**src/rtl/mem_stream_reader_if.sv**
```systemverilog
// Bundle of control, memory-port and output-stream signals for mem_stream_reader.
// master: the reader itself; slave: the environment (controller, memory, consumer).
interface mem_stream_reader_if #(
   parameter int ADDR_W = 12,
   parameter int DATA_W = 16
);
   logic              start;
   logic [ADDR_W-1:0] base_addr;
   logic [ADDR_W:0]   length;
   logic              busy;
   logic              done;
   logic [ADDR_W-1:0] mem_address;
   logic              mem_wren;
   logic [DATA_W-1:0] mem_data;
   logic [DATA_W-1:0] mem_q;
   logic [DATA_W-1:0] out_data;
   logic              out_valid;
   logic              out_ready;

   modport master (
      input  start, base_addr, length, mem_q, out_ready,
      output busy, done, mem_address, mem_wren, mem_data, out_data, out_valid
   );

   modport slave (
      output start, base_addr, length, mem_q, out_ready,
      input  busy, done, mem_address, mem_wren, mem_data, out_data, out_valid
   );
endinterface

```
**src/rtl/mem_stream_reader.sv**
```systemverilog
// Burst reader: streams `length` words from a single-port synchronous-read
// memory, starting at base_addr and wrapping at the top of the address space,
// through a small credit-controlled output FIFO.
module mem_stream_reader #(
   parameter int ADDR_W     = 12,
   parameter int DATA_W     = 16,
   parameter int FIFO_DEPTH = 2
) (
   input  logic                clock,
   input  logic                reset,
   mem_stream_reader_if.master bus
);
   localparam int CNT_W = $clog2(FIFO_DEPTH + 1);

   typedef enum logic {IDLE, RUN} state_t;

   state_t                            state;
   logic [ADDR_W:0]                   remaining;
   logic                              inflight;
   logic [CNT_W-1:0]                  count;
   logic [FIFO_DEPTH-1:0][DATA_W-1:0] fifo_q;
   logic [FIFO_DEPTH-1:0][DATA_W-1:0] fifo_nxt;
   logic [CNT_W:0]                    occupancy;
   logic [CNT_W-1:0]                  wr_idx;
   logic                              valid;
   logic                              pop;
   logic                              push;
   logic                              issue;
   logic                              last;

   assign valid         = (count != '0);
   assign bus.out_valid = valid;
   assign bus.out_data  = fifo_q[0];
   assign bus.mem_wren  = 1'b0;
   assign bus.mem_data  = '0;

   // Credit check, issue decision and next FIFO contents (head always at entry 0)
   always_comb begin
      pop       = valid && bus.out_ready;
      push      = inflight;
      occupancy = {1'b0, count} + {{CNT_W{1'b0}}, inflight} - {{CNT_W{1'b0}}, pop};
      issue     = (state == RUN) && (remaining != '0) &&
                  (occupancy < (CNT_W + 1)'(FIFO_DEPTH));
      last      = (state == RUN) && pop && (remaining == '0) && !inflight &&
                  (count == CNT_W'(1));
      wr_idx    = pop ? (count - CNT_W'(1)) : count;
      fifo_nxt  = fifo_q;
      if (pop) begin
         for (int unsigned i = 0; i + 1 < FIFO_DEPTH; i++) begin
            fifo_nxt[i] = fifo_q[i + 1];
         end
      end
      if (push) begin
         for (int unsigned i = 0; i < FIFO_DEPTH; i++) begin
            if (CNT_W'(i) == wr_idx) begin
               fifo_nxt[i] = bus.mem_q;
            end
         end
      end
   end

   // Burst control FSM: capture request, step address per issue, finish on last transfer
   always_ff @(posedge clock or posedge reset) begin
      if (reset) begin
         state           <= IDLE;
         bus.busy        <= 1'b0;
         bus.done        <= 1'b0;
         bus.mem_address <= '0;
         remaining       <= '0;
         inflight        <= 1'b0;
      end else begin
         bus.done <= 1'b0;
         inflight <= issue;
         case (state)
            IDLE: begin
               if (bus.start) begin
                  if (bus.length != '0) begin
                     state           <= RUN;
                     bus.busy        <= 1'b1;
                     bus.mem_address <= bus.base_addr;
                     remaining       <= bus.length;
                  end else begin
                     bus.done <= 1'b1;
                  end
               end
            end
            RUN: begin
               if (issue) begin
                  bus.mem_address <= bus.mem_address + ADDR_W'(1);
                  remaining       <= remaining - (ADDR_W + 1)'(1);
               end
               if (last) begin
                  state    <= IDLE;
                  bus.busy <= 1'b0;
                  bus.done <= 1'b1;
               end
            end
            default: state <= IDLE;
         endcase
      end
   end

   // Output FIFO storage and occupancy
   always_ff @(posedge clock or posedge reset) begin
      if (reset) begin
         fifo_q <= '0;
         count  <= '0;
      end else begin
         fifo_q <= fifo_nxt;
         case ({push, pop})
            2'b10:   count <= count + CNT_W'(1);
            2'b01:   count <= count - CNT_W'(1);
            default: count <= count;
         endcase
      end
   end
endmodule
```
**src/flat_wrapper.sv**
```systemverilog
// flat-port wrapper written by rule: the top's interface ports become plain ports
module mem_stream_reader_flat 
#(
   parameter int ADDR_W     = 12,
   parameter int DATA_W     = 16,
   parameter int FIFO_DEPTH = 2
)
  (clock, reset, bus_start, bus_base_addr, bus_length, bus_mem_q, bus_out_ready, bus_busy, bus_done, bus_mem_address, bus_mem_wren, bus_mem_data, bus_out_data, bus_out_valid);
  mem_stream_reader_if #(.ADDR_W(ADDR_W), .DATA_W(DATA_W)) bus_i ();
  input  logic clock;
  input  logic reset;
  input wire logic [$bits(bus_i.start)-1:0] bus_start;
  input wire logic [$bits(bus_i.base_addr)-1:0] bus_base_addr;
  input wire logic [$bits(bus_i.length)-1:0] bus_length;
  input wire logic [$bits(bus_i.mem_q)-1:0] bus_mem_q;
  input wire logic [$bits(bus_i.out_ready)-1:0] bus_out_ready;
  output wire logic [$bits(bus_i.busy)-1:0] bus_busy;
  output wire logic [$bits(bus_i.done)-1:0] bus_done;
  output wire logic [$bits(bus_i.mem_address)-1:0] bus_mem_address;
  output wire logic [$bits(bus_i.mem_wren)-1:0] bus_mem_wren;
  output wire logic [$bits(bus_i.mem_data)-1:0] bus_mem_data;
  output wire logic [$bits(bus_i.out_data)-1:0] bus_out_data;
  output wire logic [$bits(bus_i.out_valid)-1:0] bus_out_valid;
  assign bus_i.start = bus_start;
  assign bus_i.base_addr = bus_base_addr;
  assign bus_i.length = bus_length;
  assign bus_i.mem_q = bus_mem_q;
  assign bus_i.out_ready = bus_out_ready;
  assign bus_busy = bus_i.busy;
  assign bus_done = bus_i.done;
  assign bus_mem_address = bus_i.mem_address;
  assign bus_mem_wren = bus_i.mem_wren;
  assign bus_mem_data = bus_i.mem_data;
  assign bus_out_data = bus_i.out_data;
  assign bus_out_valid = bus_i.out_valid;
  mem_stream_reader #(.ADDR_W(ADDR_W), .DATA_W(DATA_W), .FIFO_DEPTH(FIFO_DEPTH)) u_core (.clock(clock), .reset(reset), .bus(bus_i));
endmodule
```
**config.mk**
```make
export PLATFORM = asap7
export DESIGN_NAME = mem_stream_reader_flat
export DESIGN_NICKNAME = d
export VERILOG_FILES = /design/src/rtl/mem_stream_reader_if.sv /design/src/rtl/mem_stream_reader.sv /design/src/flat_wrapper.sv
export SDC_FILE = /design/constraint.sdc
export NUM_CORES = 1
export LEC_CHECK = 0
export BUFFER_PORTS_ARGS = -buffer_cell BUFx3_ASAP7_75t_R
export CORE_MARGIN = 1.2
export CORE_UTILIZATION = 31
export CORNER = TC
export CTS_CLUSTER_DIAMETER = 40
export DETAILED_ROUTE_END_ITERATION = 16
export HOLD_SLACK_MARGIN = 5.0
export SLEW_MARGIN = 10
export SYNTH_ARGS = -nofsm -noshare
export SYNTH_HDL_FRONTEND = slang
export SYNTH_SLANG_ARGS = --single-unit
```
**constraint.sdc**
```tcl
# times in ps, capacitances in fF
create_clock -name clock -period 370 [get_ports clock]
set_input_delay 18.5 -clock clock [delete_from_list [all_inputs] [get_ports clock]]
set_output_delay 18.5 -clock clock [all_outputs]
set_load 3 [all_outputs]
```
==> results.txt, run 1 <==
----------------------------------------------------
[Yosys]
  Number of warnings printed during yosys synthesis ... 1
  Area of the mapped netlist ... 55.4 um^2
  Area fraction in and, or, nand and nor cells after synthesis ... 19.3%
  Area contributors post-synth ... DFFASRHQNx1 43%, AO21x1 7.3%, BUFx2 7.1%
  Xor-xnor portion of the synthesized cell area ... 0.579%
  Synth unique cells ... 31
  Seq/Total Area, Yosys ... 43.1%
  Adder-cell share of the synthesized area ... 0%
  Gate count after technology mapping ... 427
  Main combinational cell family by area after synthesis ... compound AO/OA/AOI/OAI gates
  Biggest area consumer among synthesized cells ... DFFASRHQNx1
  Post-synthesis compound-gate area fraction ... 24.0%
  Flops & latches, synth ... 63
  Area fraction of the dominant cell type after synthesis ... 43.1%
  Synthesized area per cell ... 0.130 um^2

[Timing]
  Final slew viol count ... 0
  Endpoints failing hold ... 0
  Setup repair after global routing missed its margin ... no
  Achievable clock frequency ... 3230 MHz
  Clock skew ... 3.66 ps
  Transition time at the pin with the least slew margin ... 159 ps
  Final worst setup slack ... 60.4 ps
  Setup Viol. Count Final ... 0
  Relative max-transition margin ... 50.3%
  Final cycle utilization of the critical path ... 83.7%
  Final total negative setup slack ... 0 ps
  Minimum clock period ... 310 ps

[Setup path]
  Endpoint type of the worst setup path ... flop
  Worst reg-to-reg path cell count ... 6
  Worst R2R Start ... u_core.count[1]
  Required time at the endpoint of the critical path ... 418 ps
  Signal arrival time at the worst endpoint ... 357 ps
  Slowest-stage cell, CP ... DFFASRHQNx1
  R2R Setup Slk ... 60 ps
  Worst setup path endpoint ... u_core.remaining[0]
  Destination of the worst register-to-register timing path ... u_core.remaining[0]
  Number of buffers and inverters on the critical path ... 1
  Critical path's most frequent cell ... OA211x2
  Highest net fanout along the worst path ... 14
  Worst path max stage delay ... 87 ps
  Cells along the critical path ... AO21x1 -> OA211x2 -> AO32x1 -> BUFx3 -> OA211x2 -> AOI21x1
  CP delay by family, top ... compound AO/OA/AOI/OAI gates
  Logic depth of the worst path, buffers included ... 6
  Type of the setup path with the least slack ... reg -> reg
  Start point of the critical path ... u_core.count[1]
  Launching element type of the critical path ... flop

[Power]
  Leak Pwr ... 0.0531 uW
  Peak VDD IR ... 0.00336 V
  P per Cell Area ... 16400 nW/um^2

[Placement]
  Quantity of I/O buffers inserted on ports ... 75
  Setup slack after placement ... 55.0 ps
  HPWL after DPL ... 895 um
  Routability Congestion ... 0.507

[Hold path]
  Start point of the worst hold path ... bus_mem_q[11]
  Kind of path behind the tightest hold check ... in -> reg
  Worst hold stages ... 4

[Global route]
  Global-route total usage across every layer ... 6.54%
  Wire length of the first global-routing pass ... 2100 um
  Vias in the first global route ... 4298
  Pin count of the biggest net entering global routing ... 34
  Total grt overflow ... 0

[Finish]
  Count of nets after finishing ... 663
  Fill cells ... 887
  Signed area change from the synthesized netlist to the final layout ... 30.3%
  Fraction of final layout cells with drive strength greater than 1 ... 40.0%
  Antenna diodes ... 0

[Detailed routing]
  Count of TritonRoute iterations in the first routing pass ... 2
  Starting DRT DRC Count ... 108
  WL per Instance ... 1.82 um
  Via/cell ratio ... 6.40
  Remaining routing DRC violations ... 0
  Residual antenna-violating net count after detailed routing ... 0
  Count of vias placed by the detailed router ... 4603
  Sum of routed wire length over all layers ... 1310 um

[Clocking]
  Clock tree buffer depth ... 2
  Worst-path clk slew ... 23 ps
  Cts repair resizes ... 0
  Clock tree from TritonCTS ... done
  Worst skew pair latency ... 63 ps
  CTS H-Tree Depth ... 3
  CTS root buffer ... BUFx4
  Inserted Clock Buffers ... 9
  Clock Sink Count ... 63

[Floorplanning]
  Row Count ... 48
  Die boundary height ... 15.8 um
  Die Wd ... 15.8 um
  Core Footprint ... 172 um^2
  I/O pin total ... 93
  Area enclosed by the die boundary ... 249 um^2
  Effective utilization at floorplan ... 32.2%

[Job]
  Total of max-cap violations ... 0

[Status]
  Result of the run ... completed

----------------------------------------------------
==> state kept, by name, summed over array words and instances (netlist names) <==
signal                  flops
u_core.state                1
u_core.bus.out_data        16
u_core.bus.busy             1
u_core.remaining           13
u_core.inflight             1
u_core.bus.mem_address     12
u_core.bus.done             1
u_core.count                2
u_core.fifo_q              16
==> kinds of logic (layout without fill, tap and decap cells) <==
kind of cell,after synthesis,count (layout)
DFF,63,63
buffers and inverters,120,238
xor gates and xnor gates,2,2
AOI/OAI and AO/OA,125,125
and+or+nand+nor,115,115
other,2,80
==> area by class of cell <==
type                    instances  area [um^2]  area share, %
tie cells                      80         3.50           4.85
clock inverters                 2        0.190          0.262
repair buffers                160         12.9           17.8
multi-input cells             242         24.3           33.7
inverters                      62         2.73           3.78
clock buffers                  14         1.91           2.64
well taps                      96         2.80           3.88
flip-flops and latches         63         23.9           33.1
==> timing repair <==
| item | 4_1_cts | 5_1_grt |
|---|---|---|
| endpoints found under the hold margin | 87 | 9 |
| endpoints found under the setup margin | 0 | 0 |
| setup buffers | 0 | 0 |
| hold buffers | 67 | 9 |
==> tightest hold or removal path, stage by stage <==
cell    delay [ps]
BUFx2           15
BUFx3           16
BUFx2           18
AO21x1          20
==> worst min-delay path by stage <==
stage / to
3_3_place_gp: u_core.bus.out_data[13]
3_5_place_dp: u_core.bus.out_data[8]
5_1_grt: u_core.remaining[10]
4_1_cts: u_core.bus.out_data[8]
2_1_floorplan: u_core.remaining[11]
6_report: u_core.bus.out_data[11]
==> report_power, final <==
part           internal [uW]  total (uW)  switching [uW]
Clock                    100         179            79.0
Combinational            319         625             306
Sequential               317         381            63.4
Total                    737        1190             448
==> cells in the mapped netlist <==
master and count:
AND2x2 16, AND3x1 8, AND4x1 14, AND5x1 6
AO21x1 46, AO221x1 5, AO222x2 1, AO32x1 9
AOI21x1 8, AOI221x1 1, AOI22x1 1, BUFx2 54
BUFx3 2, BUFx6f 2, DFFASRHQNx1 63, INVx1 62
NAND2x1 25, NAND3x1 1, NOR2x1 14, OA211x2 24
OA21x2 22, OAI21x1 6, OAI22x1 2, OR2x2 6
OR3x1 14, OR4x1 9, OR4x2 1, OR5x1 1
TIEHIx1 1, TIELOx1 1, XNOR2x2 2
==> through the flow <==
stage / cells / hold WS (ps) / utilization (%) / total power (uW) / cell area (um^2)
6_report: 719 / 7.91 / 41.9 / 1190 / 72.2
5_1_grt: 719 / 5.33 / 41.9 / 1230 / 72.2
4_1_cts: 710 / 5.17 / 41.6 / 1190 / 71.6
3_5_place_dp: 627 / 43.1 / 37.5 / 997 / 64.6
3_3_place_gp: 627 / 43.2 / 37.5 / 991 / 64.6
2_1_floorplan: 505 / 25.6 / - / 914 / 58.8
==> layout by cell type, fill, tap and decap left out, drive strengths merged <==
cell | Yosys | final
BUF | 58 | 174
INV | 62 | 64
DFFASRHQN | 63 | 63
TIEHI | 1 | 63
AO21 | 46 | 46
NAND2 | 25 | 25
OA211 | 24 | 24
OA21 | 22 | 22
TIELO | 1 | 17
AND2 | 16 | 16
AND4 | 14 | 14
OR3 | 14 | 14
NOR2 | 14 | 14
OR4 | 10 | 10
AO32 | 9 | 9
AOI21 | 8 | 8
AND3 | 8 | 8
AND5 | 6 | 6
OR2 | 6 | 6
OAI21 | 6 | 6
AO221 | 5 | 5
OAI22 | 2 | 2
XNOR2 | 2 | 2
NAND3 | 1 | 1
AOI22 | 1 | 1
AOI221 | 1 | 1
OR5 | 1 | 1
AO222 | 1 | 1
==> routing by layer <==
layer | track usage, % | part of all wire [%] | vias up | wire length (um)
M1 | - | - | 1741 | -
M2 | 14.6 | 37 | 2522 | 480
M3 | 13.0 | 48 | 296 | 628
M4 | 2.74 | 12 | 44 | 157
M5 | 1.53 | 3.3 | 0 | 43
M6 | 0 | 0 | 0 | 0
M7 | 0 | 0 | - | 0
(Power assumes the default switching activity.)
==> run 2, diff against run 1 <==
Clock period 370 ps to 285 ps, I/O delays scaled along.
==> run 2 against run 1 <==
Effect of this change: sequential share of layout area decreased by 1.8 points; count of clock-buffer cells in the layout unchanged; via count increased by 3.3%; non-clock buffer count increased by 48; sequential power increased by 24%; clock skew increased by 0.78 ps; first-iteration DRC count increased by 30%; routed wire length increased by 1.9%; critical path type unchanged; largest cell class unchanged.
==> results.txt, run 2 (synthesis results as in run 1) <==
----------------------------------------------------
[Status]
  Result of the run ... completed (unchanged)

[Placement]
  HPWL after DPL ... 947 um (was 895 um)
  Quantity of I/O buffers inserted on ports ... 75 (unchanged)
  Total instance count after detailed placement ... 653 (was 627)
  Routability Congestion ... 0.518 (was 0.507)

[Power]
  Peak VDD IR ... 0.00486 V (was 0.00336 V)
  Internal ... 996 uW (was 737 uW)
  Switching share of power ... 37.2% (was 37.8%)
  Sequential group share of total power ... 29.8% (was 32.1%)
  P per Cell Area ... 20800 nW/um^2 (was 16400 nW/um^2)
  Logic pwr share ... 57.6% (was 52.8%)
  Clock power share ... 12.6% (was 15.1%)
  Leak Pwr ... 0.0596 uW (was 0.0531 uW)
  Power spent charging and discharging nets ... 591 uW (was 448 uW)

[Detailed routing]
  Residual antenna-violating net count after detailed routing ... 0 (unchanged)
  Starting DRT DRC Count ... 140 (was 108)
  WL per Instance ... 1.74 um (was 1.82 um)
  Sum of routed wire length over all layers ... 1330 um (was 1310 um)
  Count of vias placed by the detailed router ... 4757 (was 4603)
  Remaining routing DRC violations ... 0 (unchanged)
  Count of TritonRoute iterations in the first routing pass ... 4 (was 2)
  Via/cell ratio ... 6.20 (was 6.40)

[Clocking]
  Worst skew pair latency ... 63 ps (about the same)
  CTS H-Tree Depth ... 3 (unchanged)
  Clock tree buffer depth ... 2 (unchanged)
  Clock tree from TritonCTS ... done (unchanged)
  Worst-path clk slew ... 22 ps (was 23 ps)
  CTS root buffer ... BUFx4 (unchanged)
  Clock Sink Count ... 63 (unchanged)
  Inserted Clock Buffers ... 9 (unchanged)

[Global route]
  Vias in the first global route ... 4554 (was 4298)
  Pin count of the biggest net entering global routing ... 34 (unchanged)
  Global-route total usage across every layer ... 6.63% (was 6.54%)
  Wire length of the first global-routing pass ... 2160 um (was 2100 um)
  Total grt overflow ... 0 (unchanged)

[Timing]
  Relative max-transition margin ... 55.6% (was 50.3%)
  Final total negative setup slack ... 0 ps (unchanged)
  Transition time at the pin with the least slew margin ... 142 ps (was 159 ps)
  Setup repair after global routing missed its margin ... yes (was no)
  Final cycle utilization of the critical path ... 99.5% (was 83.7%)
  Clock skew ... 4.44 ps (was 3.66 ps)
  Minimum clock period ... 284 ps (was 310 ps)
  Endpoints failing hold ... 0 (unchanged)
  Final slew viol count ... 0 (unchanged)
  Setup Viol. Count Final ... 0 (unchanged)
  Achievable clock frequency ... 3530 MHz (was 3230 MHz)

[Hold path]
  Kind of path behind the tightest hold check ... in -> reg (unchanged)

[Finish]
  Commonest non-fill, non-tap cells in the layout ... 108 x BUFx3, 94 x BUFx2, 63 x DFFASRHQNx1, 63 x TIEHIx1, 61 x INVx1 (was 84 x BUFx3, 76 x BUFx2, 63 x DFFASRHQNx1, 63 x TIEHIx1, 61 x INVx1)
  Signed area change from the synthesized netlist to the final layout ... 37.8% (was 30.3%)
  Count of nets after finishing ... 711 (was 663)
  Finished Layout Cells ... 767 (was 719)
  Fraction of final layout cells with drive strength greater than 1 ... 44.4% (was 40.0%)
  Commonest non-fill, non-tap cell in the layout ... BUFx3 (unchanged)
  Antenna diodes ... 0 (unchanged)

[Floorplanning]
  Die boundary height ... 15.8 um (unchanged)
  Effective utilization at floorplan ... 32.2% (unchanged)
  Core Footprint ... 172 um^2 (unchanged)
  I/O pin total ... 93 (unchanged)
  Area enclosed by the die boundary ... 249 um^2 (unchanged)
  Die Wd ... 15.8 um (unchanged)
  Row Count ... 48 (unchanged)

[Setup path]
  Type of the setup path with the least slack ... reg -> reg (unchanged)
  Highest net fanout along the worst path ... 7 (was 14)
  Worst reg-to-reg path cell count ... 6 (unchanged)
  Signal arrival time at the worst endpoint ... 328 ps (was 357 ps)
  Worst setup path endpoint ... u_core.remaining[3] (was u_core.remaining[0])
  R2R Setup Slk ... 1 ps (was 60 ps)
  Start point of the critical path ... u_core.count[1] (unchanged)
  Required time at the endpoint of the critical path ... 330 ps (was 418 ps)
  Launching element type of the critical path ... flop (unchanged)
  Destination of the worst register-to-register timing path ... u_core.remaining[3] (was u_core.remaining[0])
  Endpoint type of the worst setup path ... flop (unchanged)
  Worst R2R Start ... u_core.count[1] (unchanged)

[Job]
  Total of max-cap violations ... 0 (unchanged)

----------------------------------------------------
[run 2: layout make-up]
type	instances	area, um^2
Clock buffer	14	1.62
Clock inverter	2	0.146
Fill cell	904	95.8
Inverter	62	2.73
Multi-Input combinational cell	242	24.3
Sequential cell	63	23.9
Tap cell	96	2.80
Tie cell	80	3.50
Timing Repair Buffer	208	17.3
[run 2: metal layers]
metal | vias to the layer above | wire, um | GRT usage (%)
M1 | 1837 | - | -
M2 | 2597 | 504 | 14.4
M3 | 275 | 645 | 13.5
M4 | 48 | 137 | 2.72
M5 | 0 | 47 | 1.67
M6 | 0 | 0 | 0
M7 | - | 0 | 0
[run 2: per-stage QoR]
step	hold WS (ps)	power (uW)	cell area, um^2	utilization [%]	worst slack [ps]
after floorplan	21.4	1190	58.8	-	-2.72
after global placement	39.1	1340	67.3	39.1	6.57
after detailed placement	39.1	1350	67.3	39.1	2.60
after CTS	5.00	1580	75.8	44.0	0.247
after global routing	5.65	1650	76.3	44.3	-5.68
final	8.10	1590	76.3	44.3	1.36
[run 2: repair_timing]
action                     4_1_cts  5_1_grt
setup endpoints to repair        2       32
setup buffers                    1        3
gates resized for setup          1        2
hold buffers                    90        2
cloned                           1        1
pin swaps                        1        6
hold endpoints to repair        88        2
[run 2: critical path: stages (launching register included)]
cell and delay, ps:
DFFASRHQNx1 71, AO21x1 30, OA211x2 40, AO32x2 51
BUFx6f 26, AO32x1 32, AOI21x1 13
[run 2: worst min path at each step]
stage,slack (ps),cells after the start,endpoint,start
2_1_floorplan,21,2,u_core.remaining[11],bus_length[11]
3_3_place_gp,39,2,u_core.bus.out_data[14],bus_mem_q[14]
3_5_place_dp,39,2,u_core.bus.out_data[11],bus_mem_q[11]
4_1_cts,5,3,u_core.remaining[5],bus_length[5]
5_1_grt,6,4,u_core.remaining[7],bus_length[7]
6_report,8,5,u_core.remaining[11],bus_length[11]
[run 2: power by group through the flow]
stage	logic, uW	registers (uW)	clock network (uW)
2_1_floorplan	704	482	0
3_3_place_gp	858	481	0
3_5_place_dp	865	482	0
4_1_cts	902	475	203
5_1_grt	958	480	212
6_report	915	474	200
